$ cat src/rtl/serial_arith_pkg.sv
// Shared definitions for the bit-serial arithmetic blocks.
//   state_e        : sequencer states of the serial datapath
//   DEFAULT_WIDTH  : default operand width
//   ref_sub()      : word-level reference, returns {borrowout, diff}
package serial_arith_pkg;

  typedef enum logic [1:0] {
    IDLE = 2'd0,
    RUN  = 2'd1,
    DONE = 2'd2
  } state_e;

  localparam int unsigned DEFAULT_WIDTH = 8;

  // Result in bits [31:0] masked to 'width', borrow in bit 32.
  function automatic logic [32:0] ref_sub(input logic [31:0] a,
                                          input logic [31:0] b,
                                          input logic        bin,
                                          input int unsigned width);
    logic [31:0] mask;
    logic [32:0] full;
    mask = (width >= 32) ? '1 : ((32'd1 << width) - 32'd1);
    full = {1'b0, a & mask} - {1'b0, b & mask} - {32'd0, bin};
    return {full[32], full[31:0] & mask};
  endfunction

endpackage

$ cat src/rtl/full_subtractor_bit.sv
// Combinational single-bit full subtractor.
//   a, b      : minuend / subtrahend bit
//   borrowin  : incoming borrow
//   diff      : a ^ b ^ borrowin
//   borrowout : borrow generated toward the next bit
module full_subtractor_bit (
  output logic diff,
  output logic borrowout,
  input  logic a,
  input  logic b,
  input  logic borrowin
);

  assign diff      = a ^ b ^ borrowin;
  assign borrowout = (~a & b) | (~(a ^ b) & borrowin);

endmodule

$ cat src/rtl/serial_subtractor.sv
// Bit-serial unsigned subtractor, LSB first, one bit per clock.
//   clk, reset           : clock, synchronous active-high reset
//   in_valid / in_ready  : operand handshake (a, b, borrowin sampled here)
//   out_valid / out_ready: result handshake
//   diff                 : (a - b - borrowin) mod 2^WIDTH
//   borrowout            : 1 iff a < b + borrowin
module serial_subtractor
  import serial_arith_pkg::*;
#(
  parameter int unsigned WIDTH = DEFAULT_WIDTH
) (
  input  logic             clk,
  input  logic             reset,
  input  logic             in_valid,
  output logic             in_ready,
  input  logic [WIDTH-1:0] a,
  input  logic [WIDTH-1:0] b,
  input  logic             borrowin,
  output logic             out_valid,
  input  logic             out_ready,
  output logic [WIDTH-1:0] diff,
  output logic             borrowout
);

  localparam int unsigned CW = $clog2(WIDTH + 1);

  state_e           state_q, state_d;
  logic [CW-1:0]    cnt_q, cnt_d;
  logic [WIDTH-1:0] a_q, a_d;
  logic [WIDTH-1:0] b_q, b_d;
  logic [WIDTH-1:0] diff_q, diff_d;
  logic             bor_q, bor_d;
  logic             bit_diff;
  logic             bit_bor;

  full_subtractor_bit u_bit (
    .diff      (bit_diff),
    .borrowout (bit_bor),
    .a         (a_q[0]),
    .b         (b_q[0]),
    .borrowin  (bor_q)
  );

  assign in_ready  = (state_q == IDLE) && !reset;
  assign out_valid = (state_q == DONE);
  assign diff      = diff_q;
  assign borrowout = bor_q;

  // bor_q doubles as the running borrow during RUN and the final borrow in DONE.
  // RUN spends WIDTH shift cycles plus one terminal cycle at cnt==WIDTH.
  always_comb begin
    state_d = state_q;
    cnt_d   = cnt_q;
    a_d     = a_q;
    b_d     = b_q;
    diff_d  = diff_q;
    bor_d   = bor_q;
    unique case (state_q)
      IDLE: begin
        if (in_valid && in_ready) begin
          a_d     = a;
          b_d     = b;
          bor_d   = borrowin;
          cnt_d   = '0;
          state_d = RUN;
        end
      end
      RUN: begin
        if (cnt_q == CW'(WIDTH)) begin
          state_d = DONE;
        end else begin
          diff_d = {bit_diff, diff_q[WIDTH-1:1]};
          a_d    = {1'b0, a_q[WIDTH-1:1]};
          b_d    = {1'b0, b_q[WIDTH-1:1]};
          bor_d  = bit_bor;
          cnt_d  = cnt_q + 1'b1;
        end
      end
      DONE: begin
        if (out_ready) state_d = IDLE;
      end
      default: state_d = IDLE;
    endcase
  end

  always_ff @(posedge clk) begin
    if (reset) begin
      state_q <= IDLE;
      cnt_q   <= '0;
      a_q     <= '0;
      b_q     <= '0;
      diff_q  <= '0;
      bor_q   <= 1'b0;
    end else begin
      state_q <= state_d;
      cnt_q   <= cnt_d;
      a_q     <= a_d;
      b_q     <= b_d;
      diff_q  <= diff_d;
      bor_q   <= bor_d;
    end
  end

endmodule

$ cat config.mk
export PLATFORM = asap7
export DESIGN_NAME = serial_subtractor
export DESIGN_NICKNAME = d
export VERILOG_FILES = /design/src/rtl/serial_arith_pkg.sv /design/src/rtl/full_subtractor_bit.sv /design/src/rtl/serial_subtractor.sv
export SDC_FILE = /design/constraint.sdc
export NUM_CORES = 1
export LEC_CHECK = 0
export BUFFER_PORTS_ARGS = -buffer_cell BUFx2_ASAP7_75t_R
export CORE_MARGIN = 2.5
export CORE_UTILIZATION = 35
export CORNER = BC
export DETAILED_ROUTE_END_ITERATION = 10
export PLACE_DENSITY = 0.57
export SYNTH_ARGS = -nofsm -noshare
export SYNTH_HDL_FRONTEND = slang
export SYNTH_HIERARCHICAL = 1
export SYNTH_MINIMUM_KEEP_SIZE = 0
export SYNTH_SLANG_ARGS = --single-unit
$ cat constraint.sdc
# times in ps, capacitances in fF
create_clock -name clk -period 230 [get_ports clk]
set_input_delay 46 -clock clk [delete_from_list [all_inputs] [get_ports clk]]
set_output_delay 46 -clock clk [all_outputs]
set_load 2 [all_outputs]
Yosys cells after proc, flatten, opt, wreduce, memory -nomap -nowiden
Cells that the tools add are included.
{"block": "word_totals", "ff_bits": 31, "latch_bits": 0, "mem_bits_rw": 0, "rom_bits": 0, "in_bits": 21, "out_inout_bits": 11, "elab_cells": 46, "n_memories": 0}
{"block": "op_classes", "n_addsub": 1, "mul": 0, "n_div": 0, "magnitude_cmp": 0, "n_eq_ne": 7, "shift": 0, "mux": 16, "bitwise_logic": 8, "reduce_logical": 8}
{"op": "8-bit two-way mux", "n": 4}
{"op": "8-bit one-hot mux with 2 select lines", "n": 2}
{"op": "4-bit two-way mux", "n": 2}
{"op": "4-bit one-hot mux with 2 select lines", "n": 1}
{"op": "2-bit two-way mux", "n": 3}
{"op": "2-bit one-hot mux with 3 select lines", "n": 1}
{"op": "3-bit AND reduction", "n": 2}
{"op": "4-bit by 1-bit adder with 4-bit output (second input constant)", "n": 1}
{"op": "4-bit equality test (second input constant)", "n": 1}
{"op": "2-bit by 1-bit inequality test with 1-bit output (second input constant)", "n": 2}
{"op": "2-bit inequality test (second input constant)", "n": 2}
{"op": "1-bit NOT", "n": 3}
{"op": "1-bit AND", "n": 2}
{"op": "2-bit by 1-bit equality test with 1-bit output (second input constant)", "n": 1}
{"op": "2-bit equality test (second input constant)", "n": 1}
{"op": "1-bit logical AND", "n": 2}
{"op": "2-bit logical NOT", "n": 1}
{"op": "1-bit two-way mux", "n": 2}
{"op": "1-bit one-hot mux with 2 select lines", "n": 1}
{"op": "2-bit AND reduction", "n": 1}
{"op": "2-bit nonzero test", "n": 1}
{"op": "1-bit bitwise XOR", "n": 2}
{"op": "1-bit logical NOT", "n": 1}
{"op": "1-bit bitwise OR", "n": 1}

Logic depth before layout (Yosys ltp)
Gate-level depths: netlist of the first run.
{"block": "depth", "depth_word": 6, "depth_mapped": 7, "mapped_depth_nobuf": 7}

Hierarchy
Netlist of the first run, hierarchy kept.
{"mod": "serial_subtractor", "n_inst": 1, "cells_per_inst": 193, "area_each_um2": 24.451}
{"mod": "full_subtractor_bit", "n_inst": 1, "cells_per_inst": 3, "area_each_um2": 0.350}

Worst setup path before layout of the first run
OpenSTA, ideal clock, no wires.
{"block": "synth_timing", "path_kind": "input to output", "from": "in reset", "to": "out in_ready", "arrival_ps": 135.6, "required_time_ps": 184.0, "setup_slack_ps": 48.4, "cell_stages": 4, "n_path_buf": 2, "path_cell_list": "BUFx2 INVx1 BUFx2 AND3x1"}
{"block": "synth_via", "elab_chain_len": 2}
{"item": "start: declaration", "line": "serial_subtractor.sv:13", "text": "input logic reset,"}
{"item": "1-bit logical NOT", "line": "serial_subtractor.sv:44", "text": "assign in_ready = (state_q == IDLE) && !reset;"}
{"item": "1-bit logical AND", "line": "serial_subtractor.sv:44"}
{"item": "end: declaration", "line": "serial_subtractor.sv:15", "text": "output logic in_ready,"}
Every way passes these cells.

Worst setup path after layout of the first run
{"block": "layout_timing", "from": "reg state_q[1]", "to": "out out_valid"}
{"block": "layout_via", "elab_chain_len": 1}
{"item": "start: declaration", "line": "serial_subtractor.sv:27", "text": "state_e state_q, state_d;"}
{"item": "start signal: assignment", "line": "serial_subtractor.sv:95", "text": "state_q <= state_d;"}
{"item": "2-bit equality test", "line": "serial_subtractor.sv:45", "text": "assign out_valid = (state_q == DONE);"}
{"item": "end: declaration", "line": "serial_subtractor.sv:19", "text": "output logic out_valid,"}
Every way passes these cells.

==> impl_metrics.yaml, run 1 <==
status:
  status: "complete, no violations"
clock_tree:
  hold_buffers: 0
  ctsHtreeMaxLevel: 2
  clockBufferDepth: 2
  root_buffer: "BUFx2"
  clk_latency_ps: 37
  cts_tree: "done"
  clk_pin_slew_ps: 21
  clock-sinks: 31
  cts_buffers: 5
  postCtsSetupBuffers: 0
  post_cts_resized: 0
timing:
  hold_viol: 0
  fmax_ghz: 4.69
  fin_crit_sh_pct: 92.7
  rsz0062_at_grt: "no"
  worst_pin_slew_ps: 71.4
  period_needed_ps: 213
  final.setup_skew_ps: 3.18
  setup_viol: 0
  whs_ps: 26.5
  tns_ps: 0
  slew_violations: 0
  max-slew-margin-rel_pct: 77.7
final_layout:
  final_cell_mix: "37 x BUFx2, 32 x INVx1, 31 x DFFHQNx1, 29 x OA211x2, 21 x OR3x1"
  syn_to_final_growth_pct: 16.8
  fill_cells: 376
  drive_gt1_share_pct: 45.4
  num_antenna_cells: 0
  final_nets: 250
  layout_commonest_cell: "BUFx2"
  final_area_sq_um: 29.0
setup_path:
  crit_path_end_kind: "primary output"
  path_buf_inv: 3
  slowest_stage: "DFFHQNx1"
  path_class: "reg2out"
  slowest_delay_ps: 56
  critPathTopFamily: "flip-flops"
  startpoint_type: "flip-flop"
  critPathMaxFanout: 12
  crit_arrival_ps: 167
  worstPathCellList: "INVx1 -> BUFx3 -> AND2x2 -> BUFx2"
  worstPathRequired_ps: 184
route:
  dr.pass1.iters: 3
  post_drt_wl_per_cell_microns: 1.85
  viasPerCell: 6.26
  ant_nets: 0
  via_count: 1809
  first_iter_violations: 50
  postRouteWirelength_microns: 534
  drc: 0
yosys:
  synth-seq-cells: 31
  netlist_instances: 196
  ys_warn_count: 33
  netlist.top_cell.by_area: "DFFHQNx1"
  synth_nets: 218
  synth.distinct_cells: 23
  synth-seq-area-share_pct: 36.4
  ys_top_cells_by_area: "DFFHQNx1 36%, OA211x2 14%, AOI211x1 9.9%"
  syn_area_sq_um: 24.8
  synth_area_per_cell_sq_um: 0.127
  synth.top_cell.area_share_pct: 36.4
die:
  io-pin-count: 32
  die_w_microns: 13.4
  die_h_microns: 13.4
  core_sq_um: 67.8
  die-area_sq_um: 180
  initial_utilization_pct: 36.6
  num_rows: 30
power_and_ir_drop:
  vdd_drop_max_uv: 2750
  power_density_nw_per_um2: 16400
  cellLeakagePower_uw: 0.0165
global_routing:
  grt_usage_pct: 3.64
  grt_pass1_vias: 1679
  grt_overflow: 0
  grt_pass1_wl_microns: 846
  grt_max_degree: 21
job:
  cap_violations: 0
placed_design:
  hpwl_microns: 384
  io_buffer_count: 31
  gp_congestion: 0.517
  post_dp_cell_area_sq_um: 28.3
worst_hold_path:
  hold_class: "in2reg"
## cell families (layout without fill, tap and decap cells)
family          Yosys count  count (layout)  share of synthesized area (%)
simple gates             43              43                           15.8
flops                    31              31                           36.4
compound gates           70              70                           34.7
fa+ha+maj                 1               1                          0.823
buf+inv                  51              84                           12.2
## registers in the layout (all words and copies together) (netlist names)
register and cells:
b_q 8, state_q 2, borrowout 1, cnt_q 4, diff 8, a_q 8
## worst paths after layout
path | startpoint | cells after the start | slack [ps] | to
max | state_q[1] | 4 | 17 | out_valid
min | out_ready | 3 | 27 | state_q[1]
max reg2reg | cnt_q[2] | 5 | 36 | a_q[5]
min reg2reg | a_q[3] | 2 | 50 | a_q[3]
## layout make-up
cell class	instances	area [sq um]	share of cell area (%)
multi-input combinational	114	12.7	43.9
sequential	31	9.04	31.2
clock buffer	8	0.671	2.32
timing repair buffer	41	3.13	10.8
inverter	35	1.65	5.69
tap	60	1.75	6.04
## power breakdown
group / internal [uW] / switching, uW / total, uW / leakage [uW]
clock: 55.5 / 70.7 / 126 / 0.000435
sequential: 225 / 8.06 / 233 / 0.00504
combinational: 58.4 / 56.5 / 115 / 0.0111
total: 339 / 135 / 474 / 0.0165
## synth_stat cells
cell type	n
AND3x1	7
OR4x2	1
AO21x1	5
OR3x1	21
AND2x2	3
AOI21x1	4
INVx1	32
BUFx2	13
AND4x1	4
OR2x2	2
FAx1	1
BUFx6f	3
NAND2x2	1
OA21x2	16
NOR2x1	2
INVx3	2
NAND2x1	1
AOI211x1	14
DFFHQNx1	31
OR4x1	1
INVx5	1
OA211x2	29
OAI21x1	2
## per-layer routing
metal / GRT usage [%] / wire length (microns) / vias up
M1: - / - / 751
M2: 8.28 / 229 / 974
M3: 6.09 / 223 / 66
M4: 2.37 / 58 / 18
M5: 1.16 / 22 / 0
M6: 0 / 0 / 0
M7: 0 / 0 / -
## metrics by stage
stage / instances / util (%) / total power [uW] / setup slack [ps]
floorplan: 196 / - / 337 / 48.4
global placement: 281 / 41.7 / 357 / 38.4
detailed placement: 281 / 41.7 / 357 / 36.2
CTS: 289 / 42.7 / 478 / 16.2
global route: 289 / 42.7 / 489 / 8.91
finish: 289 / 42.7 / 474 / 16.8
## tightest hold or removal path, delay by kind of cell
family	cells	cell delay [ps]
AO/OA/AOI/OAI	1	7
buffers and inverters	1	11
AND/OR/NAND/NOR	1	12
(Power assumes the default switching activity.)
==> run 2, diff against run 1 <==
--- a/config.mk
+++ b/config.mk
@@ -6,11 +6,15 @@
 export NUM_CORES = 1
 export LEC_CHECK = 0
 export BUFFER_PORTS_ARGS = -buffer_cell BUFx2_ASAP7_75t_R
+export CELL_PAD_IN_SITES_DETAIL_PLACEMENT = 0
+export CELL_PAD_IN_SITES_GLOBAL_PLACEMENT = 1
 export CORE_MARGIN = 2.5
 export CORE_UTILIZATION = 35
 export CORNER = BC
+export CTS_CLUSTER_DIAMETER = 20
 export DETAILED_ROUTE_END_ITERATION = 10
-export PLACE_DENSITY = 0.57
+export PLACE_DENSITY = 0.68
+export SLEW_MARGIN = 20
 export SYNTH_ARGS = -nofsm -noshare
 export SYNTH_HDL_FRONTEND = slang
 export SYNTH_HIERARCHICAL = 1
==> impl_metrics.yaml, run 2 (synthesis results as in run 1) <==
power_and_ir_drop:
  cellLeakagePower_uw: 0.0165
  vdd_drop_max_uv: 3170
  p_total_uw: 487
  power_density_nw_per_um2: 16800
job:
  cap_violations: 0
timing:
  worst_pin_slew_ps: 68.1
  rsz0062_at_grt: "no"
  tns_ps: 0
  period_needed_ps: 212
  fin_crit_sh_pct: 92.1
  setup_viol: 0
  fmax_ghz: 4.72
  slew_violations: 0
  hold_viol: 0
  max-slew-margin-rel_pct: 78.7
  final.setup_skew_ps: 3.39
final_layout:
  num_antenna_cells: 0
  syn_to_final_growth_pct: 16.6
  drive_gt1_share_pct: 44.9
  final_nets: 249
  final_cell_mix: "36 x BUFx2, 32 x INVx1, 31 x DFFHQNx1, 29 x OA211x2, 21 x OR3x1"
  layout_commonest_cell: "BUFx2"
  final_util_pct: 42.7
  fill_cells: 366
route:
  post_drt_wl_per_cell_microns: 1.84
  first_iter_violations: 51
  via_count: 1808
  viasPerCell: 6.30
  postRouteWirelength_microns: 527
  ant_nets: 0
  drc: 0
  dr.pass1.iters: 3
global_routing:
  grt_usage_pct: 3.64
  grt_overflow: 0
  grt_max_degree: 25
  grt_pass1_vias: 1791
  grt_pass1_wl_microns: 853
clock_tree:
  post_cts_resized: 0
  clockBufferDepth: 2
  clk_latency_ps: 37
  hold_buffers: 0
  cts_buffers: 5
  clk_pin_slew_ps: 20
  ctsHtreeMaxLevel: 2
  root_buffer: "BUFx2"
  cts_tree: "done"
  postCtsSetupBuffers: 0
  clock-sinks: 31
setup_path:
  worstPathCellList: "INVx1 -> BUFx3 -> AND2x2 -> BUFx2"
  worstPathRequired_ps: 184
  critPathMaxFanout: 12
  startpoint_type: "flip-flop"
  slowest_delay_ps: 56
  slowest_stage: "DFFHQNx1"
  r2r_cells: 5
  crit_path_end_kind: "primary output"
  path_class: "reg2out"
  crit_arrival_ps: 166
die:
  num_rows: 30
  die_w_microns: 13.4
  die_h_microns: 13.4
  die-area_sq_um: 180
  initial_utilization_pct: 36.6
  core_sq_um: 67.8
  io-pin-count: 32
placed_design:
  gp_congestion: 0.516
  hpwl_microns: 380
  io_buffer_count: 31
worst_hold_path:
  hold_class: "in2reg"
  hold_path_depth: 3
status:
  status: "complete, no violations"
-- run 2: cell types whose count changed in the layout (fill, tap and decap cells not counted) --
cell,change
BUFx12,+1
BUFx4f,-1
BUFx2,-1
BUFx3,-1
-- run 2: per-layer routing --
metal,up-vias,GRT usage (%),routed length (microns)
M1,748,-,-
M2,968,7.74,207
M3,70,6.53,240
M4,22,2.13,52
M5,0,1.48,26
M6,0,0,0
M7,-,0,0
-- run 2: where the power goes --
part,internal (uW),switching [uW]
logic,58.4,56.9
clock network,68.9,70.0
registers,225,8.03
total,352,135
-- run 2: worst max-delay path, delay by kind of cell (launching register included) --
| family | cells | cell delay (ps) |
|---|---|---|
| buf+inv | 3 | 51 |
| flops | 1 | 56 |
| simple gates | 1 | 20 |
-- run 2: worst paths after layout --
check	from	to	slack [ps]
worst max-delay path	state_q[1]	out_valid	18
worst min-delay path	out_ready	state_q[1]	26
worst max register to register	state_q[1]	b_q[4]	40
worst min register to register	a_q[6]	a_q[6]	50
-- run 2: per-stage QoR --
stage	worst slack [ps]	hold slack (ps)	cells	cell area [sq um]
global placement	42.1	50.1	280	28.2
global route	12.4	24.5	287	28.9
detailed placement	43.4	50.1	280	28.2
finish	18.3	26.4	287	28.9
CTS	17.2	25.2	287	28.9
floorplan	48.4	48.7	196	24.8
-- run 2: area by class of cell --
| cell class | count | area (sq um) | area share [%] |
|---|---|---|---|
| Timing Repair Buffer | 40 | 3.05 | 10.5 |
| Multi-Input combinational cell | 114 | 12.7 | 44.0 |
| Clock buffer | 7 | 0.714 | 2.47 |
| Inverter | 35 | 1.65 | 5.70 |
| Tap cell | 60 | 1.75 | 6.05 |
| Sequential cell | 31 | 9.04 | 31.3 |
==> run 3, diff against run 2 <==
--- a/config.mk
+++ b/config.mk
@@ -11,6 +11,7 @@
 export CORE_MARGIN = 2.5
 export CORE_UTILIZATION = 35
 export CORNER = BC
+export CTS_BUF_LIST = BUFx8_ASAP7_75t_R BUFx16f_ASAP7_75t_R
 export CTS_CLUSTER_DIAMETER = 20
 export DETAILED_ROUTE_END_ITERATION = 10
 export PLACE_DENSITY = 0.68
==> impl_metrics.yaml, run 3 (synthesis results as in run 1) <==
final_layout:
  num_antenna_cells: 0
  final_cell_mix: "32 x INVx1, 31 x DFFHQNx1, 31 x BUFx2, 29 x OA211x2, 21 x OR3x1"
  final_nets: 249
  fill_cells: 361
  final_util_pct: 43.2
  multiInputGateArea_sq_um: 12.7
  final_area_sq_um: 29.3
  syn_to_final_growth_pct: 18.2
  layout_commonest_cell: "INVx1"
  seqCellArea_sq_um: 9.04
  drive_gt1_share_pct: 44.9
route:
  drc: 0
  wl_m2_microns: 207
  wl_m3_microns: 243
  ant_nets: 0
  dr.pass1.iters: 3
  via_count: 1829
  viasPerCell: 6.37
  top_layer: "M5"
  dr_wl_m4_microns: 52
  post_drt_wl_per_cell_microns: 1.85
  postRouteWirelength_microns: 531
  first_iter_violations: 29
clock_tree:
  post_cts_resized: 0
  clk_latency_ps: 36
  cts_tree: "done"
  cts_buffers: 5
  clockBufferDepth: 2
  root_buffer: "BUFx8"
  clock-sinks: 31
  hold_buffers: 0
  ctsHtreeMaxLevel: 2
  postCtsSetupBuffers: 0
  clk_pin_slew_ps: 10
setup_path:
  worstPathRequired_ps: 184
  crit_path_end_kind: "primary output"
  path_class: "reg2out"
  crit_arrival_ps: 163
  startpoint_type: "flip-flop"
  critPathMaxFanout: 12
timing:
  max-slew-margin-rel_pct: 78.6
  slew_violations: 0
  fmax_ghz: 4.78
  worst_slack_ps: 21.0
  fin_crit_sh_pct: 90.9
  setup_viol: 0
  rsz0062_at_grt: "no"
  final.setup_skew_ps: 2.38
  period_needed_ps: 209
  tns_ps: 0
  hold_viol: 0
  worst_pin_slew_ps: 68.4
die:
  core_sq_um: 67.8
  die_w_microns: 13.4
  io-pin-count: 32
  die_h_microns: 13.4
  initial_utilization_pct: 36.6
  die-area_sq_um: 180
  num_rows: 30
worst_hold_path:
  hold_class: "in2reg"
placed_design:
  gp_congestion: 0.516
  pre_cts_slack_ps: 43.4
  io_buffer_count: 31
  hpwl_microns: 380
  post_dp_cell_area_sq_um: 28.2
global_routing:
  grt_overflow: 0
  grt_pass1_vias: 1801
  grt_usage_pct: 3.65
  grt_max_degree: 25
  grt_pass1_wl_microns: 860
job:
  cap_violations: 0
power_and_ir_drop:
  cellLeakagePower_uw: 0.0170
  power_density_nw_per_um2: 18500
  p_total_uw: 543
  vdd_drop_max_uv: 3730
status:
  status: "complete, no violations"
[run 3: cell type report]
class,instances,share of cell area [%]
Clock buffer,6,3.58
Inverter,35,5.62
Clock inverter,1,0.199
Timing Repair Buffer,40,10.4
Tap cell,60,5.97
Sequential cell,31,30.8
Multi-Input combinational cell,114,43.4
[run 3: layer usage]
metal  vias to the layer above  track usage [%]
M1                         748                -
M6                           0                0
M4                          22             2.13
M5                           0             1.41
M2                         990             7.84
M3                          69             6.56
M7                           -                0
[run 3: report_power, final]
group	switching, uW	leakage, uW	internal [uW]
Sequential	8.05	0.00504	227
Clock	73.2	0.000946	119
Combinational	56.9	0.0110	58.4
Total	138	0.0170	405
[run 3: worst paths after layout]
| kind | slack (ps) | endpoint | startpoint | depth (start not counted) |
|---|---|---|---|---|
| setup reg to reg | 41 | b_q[6] | state_q[1] | 5 |
| setup / recovery | 21 | out_valid | state_q[1] | 4 |
| hold reg to reg | 51 | a_q[6] | a_q[6] | 2 |
| hold / removal | 30 | state_q[1] | out_ready | 3 |
[run 3: metrics by stage]
step / cells / hold slack, ps
floorplan: 196 / 48.7
global placement: 280 / 50.1
detailed placement: 280 / 50.1
CTS: 287 / 29.3
global route: 287 / 29.2
finish: 287 / 29.9
[run 3: critical path: stages (launching register included)]
cell	delay [ps]
DFFHQNx1	53
INVx1	13
BUFx3	22
AND2x2	20
BUFx2	15
